$ cat config.mk
export PLATFORM = ihp-sg13g2
export DESIGN_NAME = ex_mc_sequencer
export DESIGN_NICKNAME = d
export VERILOG_FILES = /design/src/rtl/ex_pkg.sv /design/src/rtl/ex_lat_lookup.sv /design/src/rtl/ex_mc_sequencer.sv
export SDC_FILE = /design/constraint.sdc
export NUM_CORES = 1
export LEC_CHECK = 0
export BUFFER_PORTS_ARGS = -buffer_cell sg13g2_buf_2
export CELL_PAD_IN_SITES_DETAIL_PLACEMENT = 1
export CELL_PAD_IN_SITES_GLOBAL_PLACEMENT = 1
export CORE_AREA = 18 18 81 84
export DETAILED_ROUTE_END_ITERATION = 16
export DIE_AREA = 0 0 99 102
export PLACE_DENSITY = 0.68
export SETUP_SLACK_MARGIN = 0.1
export SKIP_CTS_REPAIR_TIMING = 1
export SLEW_MARGIN = 0
export SYNTH_ARGS = -nofsm -noshare
export SYNTH_HDL_FRONTEND = slang
export SYNTH_SLANG_ARGS = --single-unit
export TNS_END_PERCENT = 50
$ cat constraint.sdc
create_clock -name clk -period 1.45 [get_ports clk]
set_clock_uncertainty 0.15 [all_clocks]
set_input_delay 0.29 -clock clk [delete_from_list [all_inputs] [get_ports clk]]
set_output_delay 0.29 -clock clk [all_outputs]
set_load 0.02 [all_outputs]
$ cat src/rtl/ex_pkg.sv
// Shared EX-stage definitions: unit codes, sequencer state encoding and the
// default multi-cycle latencies used by the IMul/FP units.
package ex_pkg;

    localparam logic [2:0] UNIT_NONE    = 3'd0;
    localparam logic [2:0] UNIT_IMUL    = 3'd1;
    localparam logic [2:0] UNIT_FADDSUB = 3'd2;
    localparam logic [2:0] UNIT_FMUL    = 3'd3;
    localparam logic [2:0] UNIT_FDIV    = 3'd4;
    localparam logic [2:0] UNIT_ITOF    = 3'd5;
    localparam logic [2:0] UNIT_FTOI    = 3'd6;
    localparam logic [2:0] UNIT_RSVD    = 3'd7;

    typedef enum logic [1:0] {
        ST_IDLE  = 2'd0,
        ST_RUN   = 2'd1,
        ST_DONE  = 2'd2,
        ST_ABORT = 2'd3
    } mc_state_e;

    localparam int unsigned DEF_IMUL_LAT = 6;
    localparam int unsigned DEF_FADD_LAT = 6;
    localparam int unsigned DEF_FMUL_LAT = 4;
    localparam int unsigned DEF_FDIV_LAT = 6;
    localparam int unsigned DEF_CVT_LAT  = 6;

endpackage

$ cat src/rtl/ex_lat_lookup.sv
// Unit code -> latency table. A latency of 0 marks a single-cycle (or reserved) code.
module ex_lat_lookup
    import ex_pkg::*;
#(
    parameter int unsigned IMUL_LAT = DEF_IMUL_LAT,
    parameter int unsigned FADD_LAT = DEF_FADD_LAT,
    parameter int unsigned FMUL_LAT = DEF_FMUL_LAT,
    parameter int unsigned FDIV_LAT = DEF_FDIV_LAT,
    parameter int unsigned CVT_LAT  = DEF_CVT_LAT
) (
    input  logic [2:0] unit_code,
    output logic [3:0] lat
);

    always_comb begin
        lat = 4'd0;
        case (unit_code)
            UNIT_IMUL:    lat = 4'(IMUL_LAT);
            UNIT_FADDSUB: lat = 4'(FADD_LAT);
            UNIT_FMUL:    lat = 4'(FMUL_LAT);
            UNIT_FDIV:    lat = 4'(FDIV_LAT);
            UNIT_ITOF:    lat = 4'(CVT_LAT);
            UNIT_FTOI:    lat = 4'(CVT_LAT);
            default:      lat = 4'd0;
        endcase
    end

endmodule

$ cat src/rtl/ex_mc_sequencer.sv
// EX-stage multi-cycle sequencer: stalls the pipe for a unit's fixed latency,
// then pulses done; handles FPDiv divide-by-zero abort and flush.
module ex_mc_sequencer
    import ex_pkg::*;
#(
    parameter int unsigned IMUL_LAT = DEF_IMUL_LAT,
    parameter int unsigned FADD_LAT = DEF_FADD_LAT,
    parameter int unsigned FMUL_LAT = DEF_FMUL_LAT,
    parameter int unsigned FDIV_LAT = DEF_FDIV_LAT,
    parameter int unsigned CVT_LAT  = DEF_CVT_LAT
) (
    input  logic       clk,
    input  logic       rst,
    input  logic       issue_valid,
    input  logic [2:0] issue_unit,
    input  logic       flush,
    input  logic       div_by_zero,
    output logic       busy,
    output logic       done,
    output logic [2:0] unit_sel,
    output logic       aclr,
    output logic       exception
);

    mc_state_e  state_q, state_d;
    logic [3:0] cnt_q, cnt_d;
    logic [2:0] unit_sel_q, unit_sel_d;
    logic       aclr_q, aclr_d;
    logic       exception_q, exception_d;
    logic [3:0] issue_lat;
    logic       issue_go;

    ex_lat_lookup #(
        .IMUL_LAT (IMUL_LAT),
        .FADD_LAT (FADD_LAT),
        .FMUL_LAT (FMUL_LAT),
        .FDIV_LAT (FDIV_LAT),
        .CVT_LAT  (CVT_LAT)
    ) u_lat (
        .unit_code (issue_unit),
        .lat       (issue_lat)
    );

    assign issue_go = issue_valid && (issue_lat != 4'd0) && !flush;

    always_ff @(posedge clk) begin
        if (!rst) begin
            state_q     <= ST_IDLE;
            cnt_q       <= 4'd0;
            unit_sel_q  <= UNIT_NONE;
            aclr_q      <= 1'b0;
            exception_q <= 1'b0;
        end else begin
            state_q     <= state_d;
            cnt_q       <= cnt_d;
            unit_sel_q  <= unit_sel_d;
            aclr_q      <= aclr_d;
            exception_q <= exception_d;
        end
    end

    always_comb begin
        state_d     = state_q;
        cnt_d       = cnt_q;
        unit_sel_d  = unit_sel_q;
        aclr_d      = 1'b0;
        exception_d = 1'b0;
        if (flush) begin
            // Only an op actually occupying a unit needs its pipeline cleared.
            state_d = ST_IDLE;
            aclr_d  = (state_q == ST_RUN);
        end else begin
            case (state_q)
                ST_IDLE: begin
                    if (issue_go) begin
                        unit_sel_d = issue_unit;
                        if (issue_unit == UNIT_FDIV && div_by_zero) begin
                            state_d     = ST_ABORT;
                            aclr_d      = 1'b1;
                            exception_d = 1'b1;
                        end else if (issue_lat == 4'd1) begin
                            state_d = ST_DONE;
                        end else begin
                            cnt_d   = issue_lat - 4'd1;
                            state_d = ST_RUN;
                        end
                    end
                end
                ST_RUN: begin
                    // Abort takes precedence over completion on the last cycle.
                    if (unit_sel_q == UNIT_FDIV && div_by_zero) begin
                        state_d     = ST_ABORT;
                        aclr_d      = 1'b1;
                        exception_d = 1'b1;
                    end else if (cnt_q == 4'd1) begin
                        state_d = ST_DONE;
                    end else begin
                        cnt_d = cnt_q - 4'd1;
                    end
                end
                ST_DONE:  state_d = ST_IDLE;
                ST_ABORT: state_d = ST_IDLE;
                default:  state_d = ST_IDLE;
            endcase
        end
    end

    always_comb begin
        busy      = rst && (((state_q == ST_IDLE) && issue_go) || (state_q == ST_RUN));
        done      = rst && (state_q == ST_DONE) && !flush;
        unit_sel  = unit_sel_q;
        aclr      = aclr_q;
        exception = exception_q;
    end

endmodule

; ---- Yosys cells after proc, flatten, opt, wreduce, memory -nomap -nowiden
; Index checks and enable logic that the tools add are counted.
; W data, S select, Z words.
[word_totals]
regBits = 11
word_cells = 64
[op_classes]
add_sub_neg = 2
eq_ne = 18
mux = 18
bitwise = 2
reduce_logical = 19
[ops]
columns = op, n
row1 = $mux W4, 5
row2 = $eq A3 B3 Y1 const B, 4
row3 = $mux W2, 5
row4 = $ne A2 B2 Y1 const B, 5
row5 = $eq A4 B1 Y1 const B, 2
row6 = $logic_and A1 B1 Y1, 8
row7 = $pmux W4 S2, 1
row8 = $sub A4 B1 Y4 const B, 2
row9 = $reduce_and A7 Y1, 1
row10 = $eq A3 B2 Y1 const B, 2
row11 = $pmux W2 S3, 1
row12 = $pmux W3 S2, 1
row13 = $reduce_or A5 Y1, 1
row14 = $eq A2 B2 Y1 const B, 2
row15 = $mux W1, 4
row16 = $reduce_bool A4 Y1, 1
row17 = $reduce_or A2 Y1, 2
row18 = $eq A3 B1 Y1 const B, 1
row19 = $ne A3 B1 Y1 const B, 1
row20 = $reduce_and A3 Y1, 1
row21 = $eq A2 B1 Y1 const B, 1
row22 = $logic_not A2 Y1, 1
row23 = $not A1 Y1, 2
row24 = $pmux W1 S2, 1
row25 = 4 further kinds, 4

; ---- Logic depth before layout (Yosys ltp)
; Gate-level depths: netlist of the first run.
[depth]
ltp_word = 9
depth_mapped = 6
depth_no_buf = 5

; ---- Modules after synthesis
; From an unflattened synthesis of the first run, not the netlist that was laid out.
[hier_totals]
cells_unflattened = 101
area_unflattened_um2 = 1411.6
[by_module_without_submodules]
columns = module, n_inst, cells_each, area_per_inst_um2, seq_area_each_um2
row1 = ex_mc_sequencer, 1, 94, 1346.2, 538.9
row2 = ex_lat_lookup, 1, 7, 65.3, 0.0

; ---- Worst setup path after synthesis of the first run
; Ideal clock, no wire load.
[synth_path]
kind = input port to output port
from = input flush
to = output busy
arrival_ns = 0.908
t_required_ns = 1.010
path_slack_ns = 0.102
path_stages = 5
n_path_buf = 0
cell_sequence = nand2b_2 or3_2 nor2b_2 nor2_1 nor2_1
[synth_via]
elab_chain_cells = 5
[synth_rtl]
columns = item, line_no
row1 = from (decl), ex_mc_sequencer.sv:16  ; input logic flush,
row2 = $logic_not A1 Y1, ex_mc_sequencer.sv:44  ; assign issue_go = issue_valid && (issue_lat != 4'd0) && !flush;
row3 = $logic_and A1 B1 Y1, ex_mc_sequencer.sv:44
row4 = $logic_and A1 B1 Y1, ex_mc_sequencer.sv:109  ; busy = rst && (((state_q == ST_IDLE) && issue_go) || (state_q == ST_RUN));
row5 = $logic_or A1 B1 Y1, ex_mc_sequencer.sv:109
row6 = $logic_and A1 B1 Y1, ex_mc_sequencer.sv:109
row7 = to (decl), ex_mc_sequencer.sv:18  ; output logic busy,
; No other way between the ends.

; ---- Worst setup path after layout of the first run
[layout_path]
from = input issue_unit[2]
to = output busy
[layout_via]
elab_chain_cells = 9
[layout_rtl]
columns = item, line_no
row1 = from (decl), ex_mc_sequencer.sv:15  ; input logic [2:0] issue_unit,
row2 = "$eq A3 B3 Y1, or another cell as far along", ex_lat_lookup.sv:17  ; case (unit_code)
row3 = $reduce_or A5 Y1 (no line), --
row4 = $pmux W3 S2 (*), ex_lat_lookup.sv:17
row5 = $reduce_bool A4 Y1 (*), ex_mc_sequencer.sv:44
row6 = $logic_and A1 B1 Y1 (*) (2 in series), ex_mc_sequencer.sv:44
row7 = $logic_and A1 B1 Y1 (*), ex_mc_sequencer.sv:109
row8 = $logic_or A1 B1 Y1 (*), ex_mc_sequencer.sv:109
row9 = $logic_and A1 B1 Y1 (*), ex_mc_sequencer.sv:109
; Mark *: on every way between the ends. The rest lies on a longest branch, timed or not.

==> results of run 1 <==
==> logic make-up after synthesis <==
family	after synthesis
other	1
AOI/OAI and AO/OA	18
muxes	1
DFF	11
and+or+nand+nor	47
buffers and inverters	4
==> metal layers <==
layer   vias up  track usage  wire length, um
Metal5        -            0                0
Metal4        0            0               74
Metal3       16       0.0639             1220
Metal2      298       0.0954             1390
Metal1      364            -                -
==> cell type report <==
class / count / share of cell area
Inverter: 3 / 0.00954
Tie cell: 11 / 0.0467
Clock inverter: 1 / 0.00318
Multi-Input combinational cell: 66 / 0.394
Sequential cell: 11 / 0.315
Clock buffer: 3 / 0.0159
Timing Repair Buffer: 28 / 0.215
==> registers in the layout, indices dropped and copies added, names as in the netlist <==
| signal | count |
|---|---|
| aclr | 1 |
| cnt_q | 4 |
| exception | 1 |
| state_q | 2 |
| unit_sel | 3 |
==> worst max-delay path, delay by kind of cell <==
kind / cells / cell delay, ps
buf+inv: 2 / 150
simple gates: 5 / 500
==> final timing paths <==
| path | cells after the start | to | from | slack [ps] |
|---|---|---|---|---|
| max | 7 | busy | issue_unit[2] | 80 |
| min | 3 | aclr$_SDFF_PN0_ | flush | 130 |
| max reg2reg | 5 | cnt_q[2]$_SDFFE_PN0P_ | state_q[1]$_SDFFE_PP0P_ | 280 |
| min reg2reg | 2 | cnt_q[3]$_SDFFE_PN0P_ | cnt_q[3]$_SDFFE_PN0P_ | 180 |
==> power by group through the flow <==
stage	sequential [mW]	combinational, mW	clock, mW
floorplan	0.437	0.0487	0
CTS	0.428	0.0783	0.117
global route	0.428	0.111	0.130
detailed placement	0.436	0.0780	0
global placement	0.436	0.0766	0
finish	0.428	0.100	0.109
==> layout by cell type (no fill, tap or decap) <==
cell	Yosys	routed
nand3_1	1	1
nand4_1	1	1
a221oi_1	2	2
nand3b_1	2	2
or3_2	1	1
buf_8	0	2
tiehi	1	11
and3_2	1	1
mux2_1	1	1
nand2b_1	6	6
nor2_2	0	3
nor2_1	9	6
buf_16	0	3
nor3_1	5	4
inv_1	3	4
buf_2	0	13
a21oi_1	8	8
o21ai_1	7	7
or3_1	2	2
and2_1	4	4
nor2b_2	3	3
nand2_1	5	5
nand2b_2	1	1
a22oi_1	1	1
dfrbpq_1	11	11
nor3_2	1	2
nor4_2	1	1
nor2b_1	4	4
buf_1	0	13
==> stage by stage <==
stage               total power, mW  utilization  setup WS, ps  area [um2]
detailed placement            0.514        0.367          39.9        1470
finish                        0.638        0.427          84.4        1710
global placement              0.513        0.367          58.2        1470
CTS                           0.622        0.375          35.7        1500
global route                  0.668        0.427          34.3        1710
floorplan                     0.486            -           102        1310
==> flow_summary_export.csv, run 1 <==
group,metric,value,unit
pwr,p_per_area,373,mW/mm2
die,rows,17,
yosys,syn_area_per_cell,15.0,um2
yosys,yosys.area.top_type_share,0.437,
yosys,synth.area.mux_share,0.0147,
yosys,syn_area,0.00123,mm2
critical_path,critPathArrivalTime,930,ps
route,drc,0,
critical_path,crit_type,"input pin to output pin",
grt,grt_max_degree,9,
sta,final_hold_viol_count,0,
route,dr.pass1.iters,4,
route,wl_per_cell,21.8,um
placement,portBuffers,14,
route,viasPerCell,5.51,
yosys,synth_compound_area_frac,0.143,
placement,hpwl,2060,um
critical_path,end_kind,"output pin",
die,ios,15,
pwr,p_leak,141,nW
die,core,0.00401,mm2
yosys,synth-xor-area-share,0,
cts,cts_max_path_buffers,2,
pwr,p_sw_frac,0.183,
sta,relSlewSlack,0.899,
critical_path,slowest_stage,"or3_2",
cts,htree_levels,1,
grt,grt_pass1_wl,4360,um
pwr,power_frac_seq,0.672,
yosys,yosysWarnings,1,
die,tapCellCount,0,
final_layout,multi_input_area,675,um2
pwr,ir_worst_vdd,1930,uV
yosys,synth_largest_area_cell,"dfrbpq_1",
final_layout,antennaDiodeCount,0,
yosys,ys_seq_area_frac,0.437,
final_layout,nets,132,
critical_path,worstPathRequired,1010,ps
route,wl,2680,um
grt,grt_pass1_vias,725,
critical_path,crit_path_max_fanout,5,
cts,clkSlewWorstSetupHoldPaths,70,ps
die,dieArea,0.0101,mm2
sta,fin_crit_sh,0.942,
grt,antenna_found_initial,0,
yosys,ys.flop_type,"dfrbpq_1",
sta,hold_ws,133,ps
route,first_iter_violations,65,
critical_path,crit_chain,"buf_16, and3_2, or3_2, nor2b_2, nor2_2, nor2_2, buf_8",
final_layout,seq_area,539,um2
die,die_h,102,um
yosys,synth_comb_area_leader,"simple AND/OR/NAND/NOR gates",
sta,setup_viol,0,
cts,cts_sinks,11,
yosys,synth-simple-area-share,0.375,
final_layout,fillCellCount,294,
route,vias,678,
final_layout,drive_gt1_frac,0.244,
yosys,ys_types,25,
critical_path,crit_top_cell,"nor2_2",
cts,cts_tree,"built",
yosys,synth_area_leaders,"dfrbpq_1 (44%), a21oi_1 (5.9%), nor2_1 (5.3%)",
yosys,synthCells,82,
final_layout,area_delta_synth_final,38.7,%
final_layout,stdcell_count,123,
sta,setup_tns,0,ps
sta,drv_slew,0,
sta,rsz0062_at_grt,"yes",
die,die_w,99,um
cts,numCtsBuffers,3,
pwr,clockPowerShare,0.171,
pwr,combPwrFrac,0.157,
cts,cts_root_buffer,"buf_2",
pwr,p_int,0.521,mW
yosys,ys_ff_latch,11,
die,start_util,0.308,
yosys,synth_most_common_cell,"dfrbpq_1",
placement,dp.cells,112,
route,antenna_left,0,
sta,drv_fanout,0,
placement,gp_congestion,0.478,
critical_path,critPathLaunchType,"input pin",
outcome,status,"finished, final reports clean",
cts,clkLatencyLatePin,170,ps
sta,max_freq,732,MHz
grt,grt_overflow,0,
grt,grt_use_total,0.0391,
sta,tightest_slew,254,ps
critical_path,slowest_delay,210,ps
hold_path,hp-class,"input pin to register",
job,drv_cap,0,
pwr,switching_power,0.116,mW
sta,min_period,1370,ps
yosys,post_synth_most_frequent_cells,"dfrbpq_1 (11), nor2_1 (9), a21oi_1 (8)",
No activity file was read; power rests on OpenSTA's default activity.
==> run 2, diff against run 1 <==
--- a/config.mk
+++ b/config.mk
@@ -12,7 +12,7 @@
 export DETAILED_ROUTE_END_ITERATION = 16
 export DIE_AREA = 0 0 99 102
 export PLACE_DENSITY = 0.68
-export SETUP_SLACK_MARGIN = 0.1
+export SETUP_SLACK_MARGIN = 0.02
 export SKIP_CTS_REPAIR_TIMING = 1
 export SLEW_MARGIN = 0
 export SYNTH_ARGS = -nofsm -noshare
==> flow_summary_export.csv, run 2 (same netlist as run 1, synthesis figures left out) <==
group,metric,value,unit
sta,tightest_slew,255,ps
sta,relSlewSlack,0.898,
cts,cts_sinks,11,
route,dr_wl_metal3,1230,um
die,rows,17,
final_layout,drive_gt1_frac,0.246,
pwr,clockPowerShare,0.177,
cts,cts_root_buffer,"buf_2",
placement,post_dp_cell_area,0.00147,mm2
critical_path,cp-startpoint,"issue_unit[0]",
die,dieArea,0.0101,mm2
grt,grt_max_degree,9,
pwr,ir_worst_vdd,1890,uV
grt,antenna_found_initial,0,
grt,grt_use_total,0.0391,
outcome,status,"finished, final reports clean",
job,drv_cap,0,
cts,cts_tree,"built",
route,vias,676,
grt,grt_pass1_wl,4360,um
grt,grt_pass1_vias,725,
final_layout,stdcell_count,122,
sta,min_period,1380,ps
final_layout,fin_area,0.00160,mm2
placement,dp.cells,112,
critical_path,crit_type,"input pin to output pin",
sta,max_freq,723,MHz
final_layout,final_common_cell,"buf_2",
hold_path,hold_start,"rst",
final_layout,nets,131,
route,drc,0,
final_layout,final_cell_mix,"buf_2 (14), buf_1 (12), dfrbpq_1 (11), tiehi (11), a21oi_1 (8)",
final_layout,area_delta_synth_final,29.4,%
die,die_w,99,um
sta,drv_fanout,0,
cts,htree_levels,1,
pwr,p_per_area,392,mW/mm2
sta,setup_viol,0,
route,viasPerCell,5.54,
final_layout,antennaDiodeCount,0,
route,wl_per_cell,21.6,um
critical_path,critPathLaunchType,"input pin",
critical_path,crit_path_max_fanout,6,
placement,portBuffers,14,
cts,clkLatencyLatePin,170,ps
critical_path,end_kind,"output pin",
placement,gp_congestion,0.478,
sta,rsz0062_at_grt,"no",
route,first_iter_violations,53,
route,antenna_left,0,
pwr,power_frac_seq,0.685,
cts,clkSlewWorstSetupHoldPaths,70,ps
hold_path,min_path_cells,2,
final_layout,regMostFlops,"cnt_q",
pwr,switching_power,0.118,mW
pwr,p_int,0.507,mW
critical_path,rr_worst_depth,6,
die,ios,15,
cts,cts_max_path_buffers,2,
final_layout,fillCellCount,304,
placement,hpwl,2060,um
final_layout,largest_reg_flops,4,
pwr,p_leak,145,nW
sta,drv_slew,0,
route,dr.pass1.iters,4,
hold_path,hp-class,"input pin to register",
die,core,0.00401,mm2
sta,fin_crit_sh,0.954,
critical_path,worstPathRequired,1010,ps
pwr,p_sw_frac,0.188,
route,metal4_length,91,um
grt,grt_overflow,0,
route,wl,2630,um
sta,final_hold_viol_count,0,
die,die_h,102,um
critical_path,critPathArrivalTime,940,ps
die,start_util,0.308,
die,tapCellCount,0,
critical_path,rr_startpoint,"state_q[0]$_SDFFE_PP0P_",
sta,setup_tns,0,ps
pwr,combPwrFrac,0.138,
cts,numCtsBuffers,3,
sta,hold_ws,137,ps
route,metal2_length,1310,um
[run 2: worst max-delay path, cell delays in order]
cell and delay [ps]:
buf_4 70, and3_2 100, or3_2 200, nor2b_2 70
nor2_2 50, nor2_2 70, buf_8 90
[run 2: path summary, 6_finish.rpt]
check	to	slack, ps
min reg2reg	cnt_q[3]$_SDFFE_PN0P_	180
min	cnt_q[0]$_SDFFE_PN0P_	140
max reg2reg	cnt_q[2]$_SDFFE_PN0P_	290
max	busy	70
[run 2: layout make-up]
| cell class | instances | area [um2] | share of cell area |
|---|---|---|---|
| tie | 11 | 79.8 | 0.0500 |
| clock buffer | 3 | 27.2 | 0.0170 |
| multi-input combinational | 66 | 675 | 0.423 |
| inverter | 3 | 16.3 | 0.0102 |
| clock inverter | 1 | 5.44 | 0.00341 |
| timing repair buffer | 27 | 254 | 0.159 |
| sequential | 11 | 539 | 0.338 |
[run 2: metal layers]
metal,global-route usage,share of wire,vias to the layer above
Metal2,0.0954,0.50,296
Metal3,0.0639,0.47,18
Metal5,0,0,-
Metal1,-,-,362
Metal4,0,0.035,0
[run 2: power groups by stage]
stage                     Clock (mW)  Sequential (mW)  Combinational (mW)
final                          0.111            0.428              0.0865
after global routing           0.130            0.428              0.0974
after CTS                      0.117            0.428              0.0783
after detailed placement           0            0.436              0.0780
after global placement             0            0.436              0.0766
after floorplan                    0            0.437              0.0487
[run 2: stage by stage]
stage	utilization	setup slack, ps	total power [mW]
after CTS	0.375	35.7	0.622
after global routing	0.398	9.72	0.655
final	0.398	66.3	0.625
after global placement	0.367	58.2	0.513
after floorplan	-	102	0.486
after detailed placement	0.367	39.9	0.514
==> run 3, diff against run 2 <==
--- a/config.mk
+++ b/config.mk
@@ -5,13 +5,14 @@
 export SDC_FILE = /design/constraint.sdc
 export NUM_CORES = 1
 export LEC_CHECK = 0
+export ABC_AREA = 1
 export BUFFER_PORTS_ARGS = -buffer_cell sg13g2_buf_2
 export CELL_PAD_IN_SITES_DETAIL_PLACEMENT = 1
 export CELL_PAD_IN_SITES_GLOBAL_PLACEMENT = 1
 export CORE_AREA = 18 18 81 84
 export DETAILED_ROUTE_END_ITERATION = 16
 export DIE_AREA = 0 0 99 102
-export PLACE_DENSITY = 0.68
+export PLACE_DENSITY = 0.72
 export SETUP_SLACK_MARGIN = 0.02
 export SKIP_CTS_REPAIR_TIMING = 1
 export SLEW_MARGIN = 0
==> flow_summary_export.csv, run 3 <==
group,metric,value,unit
outcome,status,"finished, final reports clean",
yosys,synth-simple-area-share,0.390,
sta,fin_crit_sh,0.888,
pwr,clockPowerShare,0.179,
sta,final_hold_viol_count,0,
yosys,synthCells,99,
final_layout,stdcell_count,128,
yosys,synth_largest_area_cell,"dfrbpq_1",
pwr,combPwrFrac,0.141,
final_layout,drive_gt1_frac,0.305,
die,core,0.00401,mm2
cts,cts_max_path_buffers,2,
final_layout,nets,137,
yosys,ys_ff_latch,11,
die,die_w,99,um
final_layout,final_common_cell,"buf_2",
cts,htree_levels,1,
critical_path,end_kind,"output pin",
cts,cts_root_buffer,"buf_2",
sta,setup_tns,0,ps
route,first_iter_violations,48,
sta,tightest_slew,198,ps
yosys,synth_comb_area_leader,"simple AND/OR/NAND/NOR gates",
hold_path,min_path_cells,3,
final_layout,final_cell_mix,"buf_2 (18), inv_1 (13), nand2_1 (12)",
die,ios,15,
route,vias,667,
pwr,power_frac_seq,0.680,
final_layout,largest_reg_flops,4,
final_layout,fin_util,0.386,
sta,min_period,1290,ps
yosys,ys.flop_type,"dfrbpq_1",
pwr,switching_power,0.132,mW
cts,cts_tree,"built",
placement,portBuffers,14,
grt,grt_pass1_vias,713,
final_layout,regMostFlops,"cnt_q",
cts,cts_sinks,11,
critical_path,crit_path_max_fanout,4,
critical_path,critPathArrivalTime,850,ps
route,antenna_left,0,
yosys,synth-xor-area-share,0.0220,
route,dr.pass1.iters,5,
sta,relSlewSlack,0.921,
grt,grt_use_total,0.0399,
die,rows,17,
die,start_util,0.329,
pwr,ir_worst_vdd,2780,uV
pwr,p_sw_frac,0.208,
placement,dp.cells,124,
cts,numCtsBuffers,3,
grt,grt_pass1_wl,4390,um
yosys,post_synth_most_frequent_cells,"inv_1 (12), nand2_1 (12), dfrbpq_1 (11)",
sta,drv_slew,0,
yosys,ys_seq_area_frac,0.409,
cts,clkSlewWorstSetupHoldPaths,70,ps
die,die_h,102,um
route,viasPerCell,5.21,
route,wl_per_cell,19.9,um
yosys,synth_area_leaders,"dfrbpq_1 (41%), nand3_1 (6.9%), nand2_1 (6.6%)",
pwr,p_int,0.503,mW
grt,grt_max_degree,9,
yosys,syn_area,0.00132,mm2
final_layout,fin_area,0.00155,mm2
yosys,ys_types,20,
die,dieArea,0.0101,mm2
grt,antenna_found_initial,0,
grt,grt_overflow,0,
yosys,yosys.area.top_type_share,0.409,
yosys,yosysWarnings,1,
placement,hpwl,2110,um
placement,post_dp_cell_area,0.00152,mm2
yosys,synth.area.mux_share,0,
critical_path,worstPathRequired,1010,ps
hold_path,hp-class,"input pin to register",
job,drv_cap,0,
critical_path,crit_type,"register to output pin",
sta,setup_viol,0,
sta,rsz0062_at_grt,"no",
critical_path,rr_worst_depth,8,
final_layout,area_delta_synth_final,17.6,%
pwr,p_leak,147,nW
cts,clkLatencyLatePin,170,ps
critical_path,critPathLaunchType,"register",
route,drc,0,
yosys,syn_area_per_cell,13.3,um2
final_layout,antennaDiodeCount,0,
die,tapCellCount,0,
yosys,synth_compound_area_frac,0.0895,
sta,max_freq,776,MHz
sta,drv_fanout,0,
route,wl,2550,um
pwr,p_per_area,410,mW/mm2
placement,gp_congestion,0.436,
[run 3: cells by family after synthesis]
kind of cell,Yosys count
AO/OA/AOI/OAI,13
XOR/XNOR,2
buffers and inverters,17
flip-flops,11
other,1
AND/OR/NAND/NOR,55
[run 3: cell type report]
class	instances	area (um2)
clock buffers	3	27.2
clock inverters	1	5.44
fillers	304	2460
inverters	15	87.1
multi-input cells	70	660
flip-flops and latches	11	539
tie cells	11	79.8
repair buffers	17	151
[run 3: layer usage]
layer	track usage	wire, um	part of all wire	vias to the layer above
Metal3	0.0561	1070	0.42	10
Metal1	-	-	-	374
Metal5	0	0	0	-
Metal4	0	33	0.013	0
Metal2	0.109	1450	0.57	283
[run 3: power by group through the flow]
stage	Combinational (mW)	Clock, mW	Sequential, mW
finish	0.0893	0.114	0.432
global route	0.102	0.140	0.431
detailed placement	0.0901	0	0.440
floorplan	0.0602	0	0.442
global placement	0.0884	0	0.440
CTS	0.0905	0.122	0.431
[run 3: final timing paths]
path	start	end	slack (ps)
hold / removal	flush	aclr$_SDFF_PN0_	160
hold reg to reg	unit_sel[0]$_SDFFE_PN0P_	unit_sel[0]$_SDFFE_PN0P_	170
setup / recovery	state_q[0]$_SDFFE_PP0P_	busy	160
setup reg to reg	state_q[0]$_SDFFE_PP0P_	cnt_q[1]$_SDFFE_PN0P_	280
[run 3: worst max-delay path, stage by stage (launching register included)]
cell,delay (ps)
dfrbpq_1,220
nor2_2,100
nand4_1,140
a21oi_1,100
buf_2,110
[run 3: metrics by stage]
stage               total power, mW  hold slack [ps]  setup slack [ps]
finish                        0.635              161               162
global route                  0.673              136              27.1
CTS                           0.644              151               131
detailed placement            0.531              159               129
global placement              0.528              153               178
floorplan                     0.502              153               194
